### src/rtl/rv_enc_pkg.sv
// Shared RV32I encoding definitions: request class codes, major opcodes
// (inst[6:2], same values the decoder matches on), fixed words and the
// field-level request struct carried through the encoder pipeline.
package rv_enc_pkg;

  typedef enum logic [3:0] {
    CLS_R      = 4'd0,
    CLS_IARITH = 4'd1,
    CLS_LOAD   = 4'd2,
    CLS_STORE  = 4'd3,
    CLS_BRANCH = 4'd4,
    CLS_JAL    = 4'd5,
    CLS_JALR   = 4'd6,
    CLS_LUI    = 4'd7,
    CLS_AUIPC  = 4'd8,
    CLS_ECALL  = 4'd9
  } enc_class_e;

  localparam logic [4:0] OP_OP     = 5'b01100;
  localparam logic [4:0] OP_OPIMM  = 5'b00100;
  localparam logic [4:0] OP_LOAD   = 5'b00000;
  localparam logic [4:0] OP_STORE  = 5'b01000;
  localparam logic [4:0] OP_BRANCH = 5'b11000;
  localparam logic [4:0] OP_JAL    = 5'b11011;
  localparam logic [4:0] OP_JALR   = 5'b11001;
  localparam logic [4:0] OP_LUI    = 5'b01101;
  localparam logic [4:0] OP_AUIPC  = 5'b00101;
  localparam logic [4:0] OP_SYSTEM = 5'b11100;

  localparam logic [31:0] NOP_WORD   = 32'h0000_0013;
  localparam logic [31:0] ECALL_WORD = 32'h0000_0073;

  // Class is kept as raw bits so illegal codes 10..15 survive to the packer.
  typedef struct packed {
    logic [3:0]  cls;
    logic [4:0]  rd;
    logic [4:0]  rs1;
    logic [4:0]  rs2;
    logic [2:0]  funct3;
    logic        funct7b5;
    logic [31:0] imm;
  } enc_req_t;

  // True when v is representable as a w-bit two's-complement value.
  function automatic logic fits_signed(input logic signed [31:0] v, input int unsigned w);
    logic signed [31:0] hi;
    hi = v >>> (w - 1);
    return (hi == 32'sd0) || (hi == -32'sd1);
  endfunction

endpackage

### src/rtl/inst_field_pack.sv
// Combinational class+fields -> {inst, err} packer.
// Optional INST_ENC_RANGE_CHECK_EN: also flag immediates that do not fit
// their format (the word is still emitted with the immediate truncated).
module inst_field_pack
  import rv_enc_pkg::*;
(
  input  enc_req_t    req,
  output logic [31:0] inst,
  output logic        err
);

  logic [6:0] f7;
  logic       is_shift;
  logic       illegal;

  assign f7       = {1'b0, req.funct7b5, 5'b00000};
  assign is_shift = (req.funct3 == 3'b001) || (req.funct3 == 3'b101);

  // Field placement per class; unused fields stay zero.
  always_comb begin
    inst    = NOP_WORD;
    illegal = 1'b0;
    case (req.cls)
      CLS_R:      inst = {f7, req.rs2, req.rs1, req.funct3, req.rd, OP_OP, 2'b11};
      CLS_IARITH: begin
        if (is_shift)
          inst = {f7, req.imm[4:0], req.rs1, req.funct3, req.rd, OP_OPIMM, 2'b11};
        else
          inst = {req.imm[11:0], req.rs1, req.funct3, req.rd, OP_OPIMM, 2'b11};
      end
      CLS_LOAD:   inst = {req.imm[11:0], req.rs1, req.funct3, req.rd, OP_LOAD, 2'b11};
      CLS_STORE:  inst = {req.imm[11:5], req.rs2, req.rs1, req.funct3, req.imm[4:0],
                          OP_STORE, 2'b11};
      CLS_BRANCH: inst = {req.imm[12], req.imm[10:5], req.rs2, req.rs1, req.funct3,
                          req.imm[4:1], req.imm[11], OP_BRANCH, 2'b11};
      CLS_JAL:    inst = {req.imm[20], req.imm[10:1], req.imm[11], req.imm[19:12],
                          req.rd, OP_JAL, 2'b11};
      CLS_JALR:   inst = {req.imm[11:0], req.rs1, 3'b000, req.rd, OP_JALR, 2'b11};
      CLS_LUI:    inst = {req.imm[31:12], req.rd, OP_LUI, 2'b11};
      CLS_AUIPC:  inst = {req.imm[31:12], req.rd, OP_AUIPC, 2'b11};
      CLS_ECALL:  inst = ECALL_WORD;
      default: begin
        inst    = NOP_WORD;
        illegal = 1'b1;
      end
    endcase
  end

`ifdef INST_ENC_RANGE_CHECK_EN
  logic signed [31:0] imm_s;
  logic               range_bad;

  assign imm_s = req.imm;

  // Immediate fit check per format.
  always_comb begin
    range_bad = 1'b0;
    case (req.cls)
      CLS_IARITH: range_bad = is_shift ? (|req.imm[11:5]) : !fits_signed(imm_s, 12);
      CLS_LOAD,
      CLS_JALR,
      CLS_STORE:  range_bad = !fits_signed(imm_s, 12);
      CLS_BRANCH: range_bad = !fits_signed(imm_s, 13) || req.imm[0];
      CLS_JAL:    range_bad = !fits_signed(imm_s, 21) || req.imm[0];
      CLS_LUI,
      CLS_AUIPC:  range_bad = |req.imm[11:0];
      default:    range_bad = 1'b0;
    endcase
  end

  assign err = illegal | range_bad;
`else
  assign err = illegal;
`endif

endmodule

### src/rtl/inst_encoder.sv
// Pipelined RV32I instruction encoder: valid/ready field requests in,
// packed 32-bit words tagged with sequential word addresses out.
// Optional INST_ENC_RANGE_CHECK_EN enables immediate range flagging in
// inst_field_pack.
module inst_encoder
  import rv_enc_pkg::*;
#(
  parameter int ADDR_W    = 8,
  parameter int BASE_ADDR = 0
) (
  input  logic              clk,
  input  logic              rst,
  input  logic              flush,
  input  logic              req_valid,
  output logic              req_ready,
  input  logic [3:0]        req_class,
  input  logic [4:0]        req_rd,
  input  logic [4:0]        req_rs1,
  input  logic [4:0]        req_rs2,
  input  logic [2:0]        req_funct3,
  input  logic              req_funct7b5,
  input  logic [31:0]       req_imm,
  output logic              out_valid,
  input  logic              out_ready,
  output logic [31:0]       out_inst,
  output logic [ADDR_W-1:0] out_addr,
  output logic              out_err
);

  localparam logic [ADDR_W-1:0] BASE = ADDR_W'(BASE_ADDR);

  enc_req_t          req_in;
  enc_req_t          req_p1;
  logic              vld_p1;
  logic              vld_p2;
  logic [31:0]       inst_p2;
  logic [ADDR_W-1:0] addr_p2;
  logic              err_p2;
  logic [ADDR_W-1:0] cnt;
  logic              s2_can_load;
  logic [31:0]       pk_inst;
  logic              pk_err;

  assign req_in = '{cls: req_class, rd: req_rd, rs1: req_rs1, rs2: req_rs2,
                    funct3: req_funct3, funct7b5: req_funct7b5, imm: req_imm};

  assign s2_can_load = !vld_p2 || out_ready;
  assign req_ready   = !flush && (!vld_p1 || s2_can_load);

  // ---- stage 1: accepted request ----
  // Stage-1 occupancy: refills whenever empty or draining into stage 2.
  always_ff @(posedge clk or posedge rst) begin
    if (rst)
      vld_p1 <= 1'b0;
    else if (flush)
      vld_p1 <= 1'b0;
    else if (!vld_p1 || s2_can_load)
      vld_p1 <= req_valid;
  end

  // Stage-1 request fields, qualified by vld_p1.
  always_ff @(posedge clk) begin
    if (req_valid && req_ready)
      req_p1 <= req_in;
  end

  inst_field_pack u_pack (
    .req  (req_p1),
    .inst (pk_inst),
    .err  (pk_err)
  );

  // ---- stage 2: encoded word, address and error flag ----
  // Output register plus address counter; flush drops words and rewinds.
  always_ff @(posedge clk or posedge rst) begin
    if (rst) begin
      vld_p2  <= 1'b0;
      inst_p2 <= '0;
      addr_p2 <= '0;
      err_p2  <= 1'b0;
      cnt     <= BASE;
    end else if (flush) begin
      vld_p2 <= 1'b0;
      cnt    <= BASE;
    end else if (s2_can_load) begin
      vld_p2 <= vld_p1;
      if (vld_p1) begin
        inst_p2 <= pk_inst;
        err_p2  <= pk_err;
        addr_p2 <= cnt;
        cnt     <= cnt + ADDR_W'(1);
      end
    end
  end

  assign out_valid = vld_p2;
  assign out_inst  = inst_p2;
  assign out_addr  = addr_p2;
  assign out_err   = err_p2;

endmodule
### config.mk
export PLATFORM = asap7
export DESIGN_NAME = inst_encoder
export DESIGN_NICKNAME = d
export VERILOG_FILES = /design/src/rtl/rv_enc_pkg.sv /design/src/rtl/inst_field_pack.sv /design/src/rtl/inst_encoder.sv
export SDC_FILE = /design/constraint.sdc
export NUM_CORES = 1
export LEC_CHECK = 0
export BUFFER_PORTS_ARGS = -buffer_cell BUFx2_ASAP7_75t_R
export CAP_MARGIN = 40
export CORE_ASPECT_RATIO = 0.75
export CORE_UTILIZATION = 60
export CORNER = TC
export CTS_CLUSTER_DIAMETER = 40
export CTS_CLUSTER_SIZE = 20
export DETAILED_ROUTE_END_ITERATION = 6
export GPL_TIMING_DRIVEN = 0
export PLACE_DENSITY = 0.85
export SLEW_MARGIN = 20
export SYNTH_ARGS = -nofsm -noshare
export SYNTH_HDL_FRONTEND = slang
export SYNTH_SLANG_ARGS = --single-unit
### constraint.sdc
# times in ps, capacitances in fF
create_clock -name clk -period 360 [get_ports clk]
set_input_delay 72 -clock clk [delete_from_list [all_inputs] [get_ports clk]]
set_output_delay 72 -clock clk [all_outputs]
set_load 2 [all_outputs]
==> results of run 1 <==
==> critical path, stage by stage, from the launching register on <==
cell	delay, ps
DFFASRHQNx1	88
OR3x1	41
AND2x2	21
BUFx2	21
==> routing by layer <==
metal  part of all wire (%)  GRT usage [%]  wire length (µm)
M7                        0              0                 0
M6                        0              0                 0
M5                      3.2           2.68                48
M4                       13           3.98               190
M3                       46           20.2               677
M2                       38           25.5               571
==> final timing paths <==
check / end / cells after the start
setup / recovery: req_ready / 3
hold reg to reg: out_inst[17]$_DFFE_PP0P_ / 1
setup reg to reg: out_inst[12]$_DFFE_PP0P_ / 6
max in group asynchronous: out_inst[15]$_DFFE_PP0P_ / 4
min in group clk: req_p1[14]$_DFFE_PP_ / 2
hold / removal: out_addr[7]$_DFFE_PP0P_ / 2
==> cell type report <==
| type | count | area (µm²) | share of cell area, % |
|---|---|---|---|
| Inverter | 70 | 3.11 | 3.48 |
| Buffer | 36 | 3.97 | 4.45 |
| Sequential cell | 105 | 35.0 | 39.2 |
| Tap cell | 70 | 2.04 | 2.29 |
| Timing Repair Buffer | 104 | 8.02 | 8.99 |
| Clock inverter | 5 | 0.729 | 0.817 |
| Tie cell | 50 | 2.19 | 2.45 |
| Multi-Input combinational cell | 302 | 32.7 | 36.7 |
| Clock buffer | 11 | 1.47 | 1.65 |
==> where the power goes <==
part	leakage (nW)	switching (mW)	internal (mW)
logic	44.9	0.135	0.132
registers	21.3	0.0402	0.391
clock network	2.58	0.123	0.0871
==> Yosys cell counts, drive strengths merged <==
cell type | count | area share [%]
INV | 70 | 4.1
AO21 | 61 | 7.1
DFFHQN | 55 | 21
DFFASRHQN | 50 | 25
NOR2 | 40 | 4.8
AND2 | 36 | 4.2
BUF | 36 | 5.3
NAND2 | 30 | 3.6
OA21 | 22 | 3.0
AOI21 | 17 | 2.7
OA31 | 13 | 3.8
OA211 | 11 | 1.7
AOI22 | 10 | 1.9
OR3 | 10 | 1.2
AO31 | 8 | 2.5
XOR2 | 7 | 1.5
AND4 | 6 | 0.82
OAI21 | 6 | 0.94
OR4 | 6 | 0.82
AND3 | 5 | 0.58
AO221 | 5 | 1.1
OR2 | 2 | 0.23
OR5 | 2 | 0.31
AND5 | 1 | 0.16
AOI211 | 1 | 0.23
NOR3 | 1 | 0.21
OA22 | 1 | 0.19
OAI22 | 1 | 0.19
TIEHI | 1 | 0.058
==> sequential cells by signal, summed over array words and instances (netlist names) <==
register	count
req_p1	55
out_err	1
out_inst	31
out_addr	8
out_valid	1
vld_p1	1
cnt	8
==> cells by family (layout without fill, tap and decap cells) <==
kind of cell           Yosys count  after routing
buffers and inverters          106            226
flip-flops                     105            105
AND/OR/NAND/NOR                139            139
AO/OA/AOI/OAI                  156            156
other                            1             50
XOR/XNOR                         7              7
==> per-stage QoR <==
step / utilization, % / worst slack, ps
CTS: 73.5 / 48.9
global placement: 71.2 / 88.2
floorplan: - / 112
finish: 73.5 / 47.9
detailed placement: 71.6 / 86.6
global route: 73.5 / 41.5
==> results.txt, run 1 <==
The flow ran to the end, and the final reports show no timing, DRC or antenna violations. Once detail routing completed, the nets flagged for antenna violations numbered 0. IR analysis of the VDD net gives a maximum drop of 0.00293 V. The synthesized instance count is ~510.

The required time of the critical path came out at between 200 and 300 ps. The maximum number of pins on one net before global-route repair is 26. The number of setup buffers added after CTS came out at 0. In this run the mean area of a mapped cell was around 0.15 µm². The class of the most critical setup path is reg2out.

The share of layout cells above drive strength 1 is 38.7%. The count of hold buffers inserted by post-cts repair came out at 0. At the later pin of the worst-skew pair, clock insertion delay measures 68 ps. The number of placement rows is 35. The adder and majority cell fraction of the synthesized area is 0%.

The total detailed-routing wirelength is approximately 1.5 mm. The library cells used most frequently in the layout, excluding fill and tap cells, are BUFx2 (112), INVx1 (68), AO21x1 (61). The most common cell after layout, fill and taps aside is BUFx2.

Summed over all nets, the half-perimeter wirelength after detailed placement is around 1.2 mm. The total overflow reported by the global router is 0. Clock-pin slew was measured on the worst setup and hold paths at roughly 33 ps. For the final database, setup skew stands at approximately 5.7 ps. The class of the tightest hold or removal check is in2async. The total placed instance area came out at just under 90 µm².

The cell total after placement came out at roughly 740. After routing the design area is slightly below 90 µm². For this run, design rule violations remaining after detail routing come to 0. Dividing the final minimum period by the clock period gives between 80% and 90%.

The highest fanout seen on the critical path is 5. The overall track demand over capacity in global routing came out at about a tenth. Timing would allow up to about 3200 MHz.

Pin placement for this block handled approximately 100 I/O pins. TritonCTS built the clock tree. The count of cells resized by post-cts repair is 0. The relative area change from synthesis to final layout is 19.3%.

After the first detailed-routing iteration, the DRC count stood at a little over 90. CTS saw ~110 sinks. The net count reported at finish came out at roughly 740. 0 antenna diodes ended up in the layout.

Tracing the worst setup path back leads to its startpoint at out_valid$_DFFE_PP0P_. The number of buffers created by CTS came out at 9. The arrival time of the worst setup path came out at about 240 ps. The sum of negative setup slack is 0 ps. The remaining max-slew budget at the tightest pin is about four fifths. Setup repair after global routing left no endpoint under its margin. The full die area came out at between 150 and 200 µm². The global-route wire length before repair came out at between 2 and 2.5 mm. The final hold violation count is 0.

In this run, distinct cell masters in the synthesized netlist total 37. The vertical extent of the die is roughly 12 µm. Max-cap violations in this run came to 0.

The fraction of the mapped netlist area in compound gates is about 25%. The total of buffers placed on input and output ports came out at about 100. The total power is 0.909 mW. The final cell count without fillers came out at approximately 750. Summing the areas of all and, or, nand and nor instances in the mapped netlist gives between 15 and 20% of the synthesized area. In this run the horizontal extent of the chip is 14.9 µm.

The critical path startpoint category is a flip-flop. The region available for standard cell placement spans 121 µm². The worst path needs 312 ps of the cycle, external delays included. The initial cell density of the core is roughly three fifths. The clock tree synthesis step divided the H-tree into 3 levels. Setup violations remaining at the end of the flow were counted as 0. The number of global-route vias before repair is 4,841. The max-slew violation total from the final report is 0. The average wire length per cell after detail routing is around 2.0 µm. The routability congestion estimate is 0.557. In this run the power density over the cells is 10,200 nW/µm². In this run the cell area of the synthesized design comes to around 75 µm². The via-per-instance ratio came out at between 6 and 7. The count of yosys warnings during synthesis is 1. Counting along the longest clock path gives a buffer depth of 2. Hold timing on the final database bottoms out at a slack of 4.56 ps. The launching point of the worst reg2reg path is out_valid$_DFFE_PP0P_. The flip-flop and latch count after synthesis is 105.

The sequential area share after synthesis is 46.8%. The setup slack on the worst flop-to-flop path came out at slightly below 90 ps. The via total after detailed routing came out at 5,224. CTS placed an instance of BUFx4 at the clock tree root. The number of filler cells placed in the layout came out at ~600. The transition time of the tightest slew-check pin came out at 67.4 ps.

After synthesis, the largest family of logic cells by area is compound AO/OA/AOI/OAI gates. The first detailed-routing pass ran for 4 iterations. For this design the static power due to leakage is 68.8 nW.

The endpoint kind of the worst setup timing path is an output pin. The synthesized netlist devotes 1.50% of its cell area to XOR and XNOR gates.
(Power assumes the default switching activity.)
==> inputs of run 2 (changes only) <==
- CORE_UTILIZATION: 60 -> 57
- PLACE_DENSITY: 0.85 -> 0.81
- clock period: 360 -> 305 ps (I/O delays scaled with it)
==> results.txt, run 2 (synthesis results as in run 1) <==
Run status: finished, final reports clean (unchanged). The sum of negative setup slack is 0 ps (unchanged). The clock insertion delay at the later pin of the skew report is 69 ps (was 68 ps). The ratio of final minimum period to clock period came out at 92.7%.

The number of global-route vias before repair came out at 5,037 (was 4,841). The maximum number of pins on one net before global-route repair is 26 (unchanged). The total overflow reported by the global router came out at 0 (unchanged). The share of layout cells above drive strength 1 came out at 38.9% (was 38.7%). The max capacitance violation total came out at 0 (unchanged). The remaining max-slew budget at the tightest pin is 77.9% (was 78.9%).

The max-slew violation total from the final report is 0 (unchanged). The count of antenna diodes in the layout was 0 (unchanged). The total detailed-routing wirelength is 1.57 mm (was 1.49 mm). The average wire length per cell after detail routing came out at 2.07 µm (was 1.97 µm). Unrepaired setup endpoints after global routing: no (unchanged). The transition time of the tightest slew-check pin is 70.7 ps (was 67.4 ps). The final setup skew came out at 6.99 ps (was 5.66 ps). The number of buffers and inverters on the critical path is 1 (unchanged).

The worst reg2reg path endpoint was out_inst[5]$_DFFE_PP0P_ (was out_inst[12]$_DFFE_PP0P_). The relative area change from synthesis to final layout came out at 20.6% (was 19.3%). The maximum level of the CTS H-tree is 3 (unchanged). The arrival time of the worst setup path came to 222 ps (was 240 ps). The routed design could run at a clock period as short as 283 ps. The routability congestion estimate is 0.577 (was 0.557). The footprint of the multi-input gates came out at 32.7 µm² (unchanged). The setup slack on the worst flop-to-flop path came out at 35 ps (was 87 ps). The top register by number of flip-flops is req_p1 (unchanged). The final hold violation count is 0 (unchanged). The CTS clock-pin slew for the worst setup and hold paths came out at 35 ps (was 33 ps). The number of iterations in the first detailed-routing pass came out at 3 (was 4). The TritonCTS clock tree is built (unchanged). The wire length on M3 is 718 µm (was 677 µm). The number of placement rows came to 36 (was 35). The number of design rule violations left after detail routing came out at 0 (unchanged). The kind of cell with the highest combined delay on the critical path was flip-flops (unchanged).

The floorplan die width came out at 15.2 µm (was 14.9 µm). The top achievable clock speed is around 3500 MHz. The total placed instance area is 87.1 µm² (was 87.0 µm²). The required time of the critical path came out at 244 ps (was 288 ps). The number of nets still failing antenna checks after routing came out at 0 (unchanged). The final standard cell area without fillers was 90.2 µm² (was 89.2 µm²). The terminating pin of the worst hold path is req_p1[30]$_DFFE_PP_. The worst vdd rail ir drop came out at 0.00416 V (was 0.00293 V).

The master cell of the clock root buffer is BUFx4 (unchanged). The number of filler cells placed in the layout is 644 (was 599). The endpoint kind of the worst setup timing path was an output pin (unchanged).

Commonest cells after routing, fill and taps aside: BUFx2 (114), INVx1 (68), AO21x1 (61) (was BUFx2 (112), INVx1 (68), AO21x1 (61)). The number of clock sinks is 105 (unchanged). The maximum number of buffers from clock root to sink is 2 (unchanged).

The overall track demand over capacity in global routing came to 10.8% (was 10.7%). The routed length on M4 is 174 µm (was 190 µm). The largest stage delay on the critical path came out at 73 ps (was 88 ps).

The number of cells on the worst hold path is 2. The flip-flop and latch area came out at 35.0 µm² (unchanged). The cell with the largest stage delay on the worst path is DFFASRHQNx1 (unchanged). The critical path startpoint category is a flip-flop (unchanged). The most common cell after layout, fill and taps aside is BUFx2 (unchanged). The full die area came out at 182 µm² (was 174 µm²). The number of buffers created by CTS came to 9 (unchanged). The number of cell instances on the worst register-to-register path came out at 7 (was 6). The core outline area came out at 128 µm² (was 121 µm²). The top routing layer in use was M5 (unchanged). The global-route wire length before repair is 2.45 mm (was 2.37 mm). The initial cell density of the core came out at 58.4% (was 61.6%). The vertical extent of the die came out at 11.9 µm (was 11.7 µm). The violation count after the first detailed-routing iteration is 73 (was 91). List of cells traversed by the critical path: OR3x1 -> AND2x2 -> BUFx2 (unchanged).

The launching point of the worst reg2reg path is out_valid$_DFFE_PP0P_ (unchanged). The power density of the placed cells is 12,100 nW/µm² (was 10,200 nW/µm²). The startpoint of the most critical hold path is req_imm[30]. The net count reported at finish is 741 (was 738). The highest fanout seen on the critical path came to 3 (was 5). The class of the tightest hold or removal check is in2reg (was in2async). The post-route M2 wirelength came out at 610 µm (was 571 µm). The count of cells resized by post-cts repair is 0 (unchanged).

The standby leakage power is 69.4 nW (was 68.8 nW). The count of pins on the block boundary came out at 103 (unchanged). The via-per-instance ratio came to 6.93 (was 6.94). The total of buffers placed on input and output ports is 102 (unchanged). The setup-violating endpoint count in the final report came out at 0 (unchanged). The class of the most critical setup path is reg2out (unchanged). The final HPWL from detailed placement is 1.21 mm (was 1.17 mm).

The number of flip-flops in the largest register was 55 (unchanged). The via total after detailed routing is 5,250 (was 5,224).
run 2: changes by cell type in the layout (fill, tap and decap cells not counted), sizes merged:
cell | before | now
BUF | 151 | 153
INV | 74 | 72
CKINVDC | 1 | 4
run 2: layout make-up:
| type | count | share of cell area, % |
|---|---|---|
| Sequential cell | 105 | 38.8 |
| Multi-Input combinational cell | 302 | 36.2 |
| Timing Repair Buffer | 107 | 9.21 |
| Buffer | 36 | 4.39 |
| Inverter | 70 | 3.44 |
| Tie cell | 50 | 2.42 |
| Tap cell | 72 | 2.33 |
| Clock inverter | 6 | 1.68 |
| Clock buffer | 10 | 1.50 |
run 2: metal layers:
| metal | global-route usage, % | up-vias |
|---|---|---|
| M3 | 20.7 | 362 |
| M6 | 0 | 0 |
| M4 | 3.52 | 73 |
| M5 | 3.05 | 0 |
| M2 | 25.6 | 2833 |
| M7 | 0 | - |
| M1 | - | 1982 |
run 2: worst max-delay path by stage:
stage	start	to	depth (start not counted)
floorplan	out_valid$_DFFE_PP0P_	out_inst[12]$_DFFE_PP0P_	6
global placement	out_valid$_DFFE_PP0P_	out_inst[14]$_DFFE_PP0P_	6
detailed placement	out_valid$_DFFE_PP0P_	out_inst[13]$_DFFE_PP0P_	6
CTS	out_valid$_DFFE_PP0P_	req_ready	3
global route	vld_p1$_DFFE_PP0P_	req_ready	3
finish	vld_p1$_DFFE_PP0P_	req_ready	3
run 2: what timing repair did:
| action | 4_1_cts | 5_1_grt |
|---|---|---|
| hold buffers | 1 | 1 |
| endpoints found under the setup margin | 0 | 1 |
| endpoints found under the hold margin | 2 | 2 |
| setup buffers | 0 | 1 |
run 2: power breakdown:
part | switching, mW | internal, mW
clock network | 0.158 | 0.103
logic | 0.161 | 0.157
registers | 0.0479 | 0.462
run 2: worst reg2reg max path: stages (launching register included):
cell,delay (ps)
DFFASRHQNx1,69
BUFx3,28
NOR2x2,23
OR3x1,39
BUFx6f,24
BUFx6f,25
NAND2x1,15
OA31x2,29
run 2: metrics by stage:
stage / utilization (%) / total power, mW / instances / setup slack, ps / hold WS, ps
final: 70.5 / 1.09 / 758 / 22.1 / 5.84
after global routing: 70.5 / 1.12 / 758 / 13.1 / 0.245
after CTS: 70.3 / 1.09 / 756 / 2.61 / 0.976
after detailed placement: 68.0 / 0.839 / 739 / 41.7 / 57.4
after global placement: 67.5 / 0.832 / 737 / 42.4 / 57.1
after floorplan: - / 0.751 / 563 / 56.8 / 55.0
==> inputs of run 3 (changes only) <==
- CAP_MARGIN: 40 -> 20
- REMOVE_ABC_BUFFERS: default -> 1
==> results.txt, run 3 (synthesis results as in run 1) <==
Run status: complete, but fails checks (was finished, final reports clean). The final reports fail on setup timing. The setup slack on the worst flop-to-flop path came to 8 ps (was 35 ps). The standby leakage power was 66.0 nW (was 69.4 nW). The last element of the critical path is req_ready (unchanged). The worst vdd rail ir drop came to 0.00346 V (was 0.00416 V). The max-slew violation total from the final report came to 0 (unchanged). The average wire length per cell after detail routing is 1.91 µm (was 2.07 µm).

The violation count after the first detailed-routing iteration is 115 (was 73). The maximum number of buffers from clock root to sink is 2 (unchanged). The highest fanout seen on the critical path is 4 (was 3). The max capacitance violation total was 0 (unchanged). The launching point of the worst reg2reg path is req_p1[51]$_DFFE_PP_ (was out_valid$_DFFE_PP0P_). The CTS clock-pin slew for the worst setup and hold paths came out at 32 ps (was 35 ps). The number of placement rows came out at 36 (unchanged). List of cells traversed by the critical path: BUFx3 -> OR3x1 -> AND2x2 -> BUFx6f (was OR3x1 -> AND2x2 -> BUFx2). The worst-case setup margin in the final layout came out at -2.42 ps (was 22.1 ps). The maximum number of pins on one net before global-route repair is 27 (was 26). The power spent charging and discharging nets came out at 0.349 mW (was 0.366 mW). The largest stage delay on the critical path is 76 ps (was 73 ps). Unrepaired setup endpoints after global routing: yes (was no). The remaining max-slew budget at the tightest pin is 66.1% (was 77.9%).

The launching instance or port of the critical path is out_valid$_DFFE_PP0P_ (was vld_p1$_DFFE_PP0P_). The clock insertion delay at the later pin of the skew report came out at 68 ps (was 69 ps). The net count reported at finish is 723 (was 741). The maximum level of the CTS H-tree came out at 3 (unchanged). Commonest cells after routing, fill and taps aside: BUFx2 (102), INVx1 (68), AO21x1 (61) (was BUFx2 (114), INVx1 (68), AO21x1 (61)). The share of layout cells above drive strength 1 is 38.6% (was 38.9%). The total detailed-routing wirelength is 1.41 mm (was 1.57 mm).

The clock power share came out at 21.7% (was 23.9%). The vertical extent of the die came out at 11.9 µm (unchanged). The switching portion of total power is 33.5% (was 33.7%). The cell with the largest stage delay on the worst path is DFFASRHQNx1 (unchanged). The portion of total power attributed to combinational logic was 28.7% (was 29.2%).

The master cell of the clock root buffer is BUFx4 (unchanged). The sequential share of power is 49.6% (was 46.8%). The number of iterations in the first detailed-routing pass came to 2 (was 3). The full die area came out at 182 µm² (unchanged). The final critical path time including I/O delays and setup was 307 ps (was 283 ps). The final cell count without fillers came to 740 (was 758).

The setup-violating endpoint count in the final report came out at 1 (was 0). The transition time of the tightest slew-check pin came out at 108 ps (was 70.7 ps). The number of flip-flops in the largest register came out at 55 (unchanged). The overall track demand over capacity in global routing is 9.62% (was 10.8%). The class of the tightest hold or removal check is in2reg (unchanged). The top register by number of flip-flops was req_p1 (unchanged). The most common cell after layout, fill and taps aside is BUFx2 (unchanged). The count of pins on the block boundary was 103 (unchanged). The arrival time of the worst setup path came out at 246 ps (was 222 ps). The relative area change from synthesis to final layout is 16.9% (was 20.6%). The required time of the critical path is 244 ps (about the same). The floorplan die width is 15.2 µm (unchanged). The internal power is 0.693 mW (was 0.722 mW).

The routability congestion estimate is 0.570 (was 0.577). The number of clock sinks came out at 105 (unchanged). The class of the most critical setup path is reg2out (unchanged). The via total after detailed routing came out at 5,135 (was 5,250). The top achievable clock speed came out at 3250 MHz (was 3540 MHz). The ratio of final minimum period to clock period came out at 101% (was 92.7%). The TritonCTS clock tree is built (unchanged). The final setup skew came out at 5.66 ps (was 6.99 ps).

The number of nets still failing antenna checks after routing came out at 0 (unchanged). The power density of the placed cells came to 11,900 nW/µm² (was 12,100 nW/µm²). The sum of negative setup slack came to -2.42 ps (was 0 ps). The number of design rule violations left after detail routing was 0 (unchanged). The number of global-route vias before repair was 4,836 (was 5,037). The number of cell instances on the worst register-to-register path was 4 (was 7). The critical path startpoint category is a flip-flop (unchanged). The initial cell density of the core was 58.4% (unchanged). The final HPWL from detailed placement is 1.01 mm (was 1.21 mm). The number of cells on the worst hold path is 2 (unchanged).

The total overflow reported by the global router is 0 (unchanged). The core outline area came to 128 µm² (unchanged). The global-route wire length before repair came to 2.24 mm (was 2.45 mm).

The via-per-instance ratio is 6.94 (was 6.93). The final hold violation count is 0 (unchanged). The count of antenna diodes in the layout is 0 (unchanged). The endpoint kind of the worst setup timing path is an output pin (unchanged). The total of buffers placed on input and output ports is 102 (unchanged). The minimum setup slack after placement is -82.6 ps (was 41.7 ps).

The number of buffers created by CTS came out at 9 (unchanged). The cell total after placement is 713 (was 739). The worst reg2reg path endpoint is out_inst[2]$_DFFE_PP0P_ (was out_inst[5]$_DFFE_PP0P_).
## run 3: cell count changes in the layout (fill, tap and decap cells not counted), sizes merged
cell,previous run,this run
INV,72,76
OA211,11,12
CKINVDC,4,0
BUF,153,133
OR4,6,7
## run 3: area by class of cell
cell class / count / area, µm²
tie cells: 50 / 2.19
flip-flops and latches: 105 / 35.1
repair buffers: 123 / 10.2
well taps: 72 / 2.10
clock inverters: 6 / 0.612
clock buffers: 10 / 1.12
inverters: 70 / 3.11
multi-input cells: 304 / 33.0
fillers: 642 / 40.6
## run 3: worst min path at each step
| stage | start | to | slack (ps) |
|---|---|---|---|
| final | req_imm[16] | req_p1[16]$_DFFE_PP_ | 9 |
| after global routing | req_imm[18] | req_p1[18]$_DFFE_PP_ | 5 |
| after CTS | rst | out_inst[26]$_DFFE_PP0P_ | 0.8 |
| after detailed placement | out_inst[13]$_DFFE_PP0P_ | out_inst[13]$_DFFE_PP0P_ | 57 |
| after global placement | out_inst[14]$_DFFE_PP0P_ | out_inst[14]$_DFFE_PP0P_ | 57 |
| after floorplan | out_inst[12]$_DFFE_PP0P_ | out_inst[12]$_DFFE_PP0P_ | 55 |
## run 3: power groups by stage
stage	Sequential (mW)	Clock [mW]	Combinational [mW]
after CTS	0.518	0.228	0.297
after global routing	0.521	0.238	0.315
after global placement	0.531	0	0.285
after detailed placement	0.531	0	0.293
after floorplan	0.524	0	0.212
final	0.517	0.226	0.300
## run 3: what timing repair did
| item | CTS | global route |
|---|---|---|
| gates resized for setup | 8 | 5 |
| setup buffers | 5 | 3 |
| setup endpoints to repair | 73 | 56 |
| pin swaps | 2 | 1 |
| endpoints found under the hold margin | 0 | 1 |
| gates cloned | 2 | 0 |
| hold buffers | 0 | 1 |
## run 3: stage by stage
stage	utilization, %	hold WS [ps]	power, mW	cell area [µm²]
after global placement	64.4	57.0	0.816	82.5
after CTS	68.0	0.751	1.04	87.0
after detailed placement	66.0	57.2	0.824	84.5
after global routing	68.3	5.11	1.07	87.5
final	68.3	9.18	1.04	87.5
after floorplan	-	55.2	0.737	73.0
## run 3: per-layer routing
layer / routed length (µm) / GRT usage (%)
M2: 525 / 22.1
M3: 668 / 19.0
M4: 171 / 3.67
M5: 48 / 2.37
M6: 0 / 0
M7: 0 / 0
## run 3: critical path: cells and delay by family, from the launching register on
| family | cells | cell delay [ps] |
|---|---|---|
| AND/OR/NAND/NOR | 2 | 53 |
| flip-flops | 1 | 76 |
| buffers and inverters | 2 | 49 |
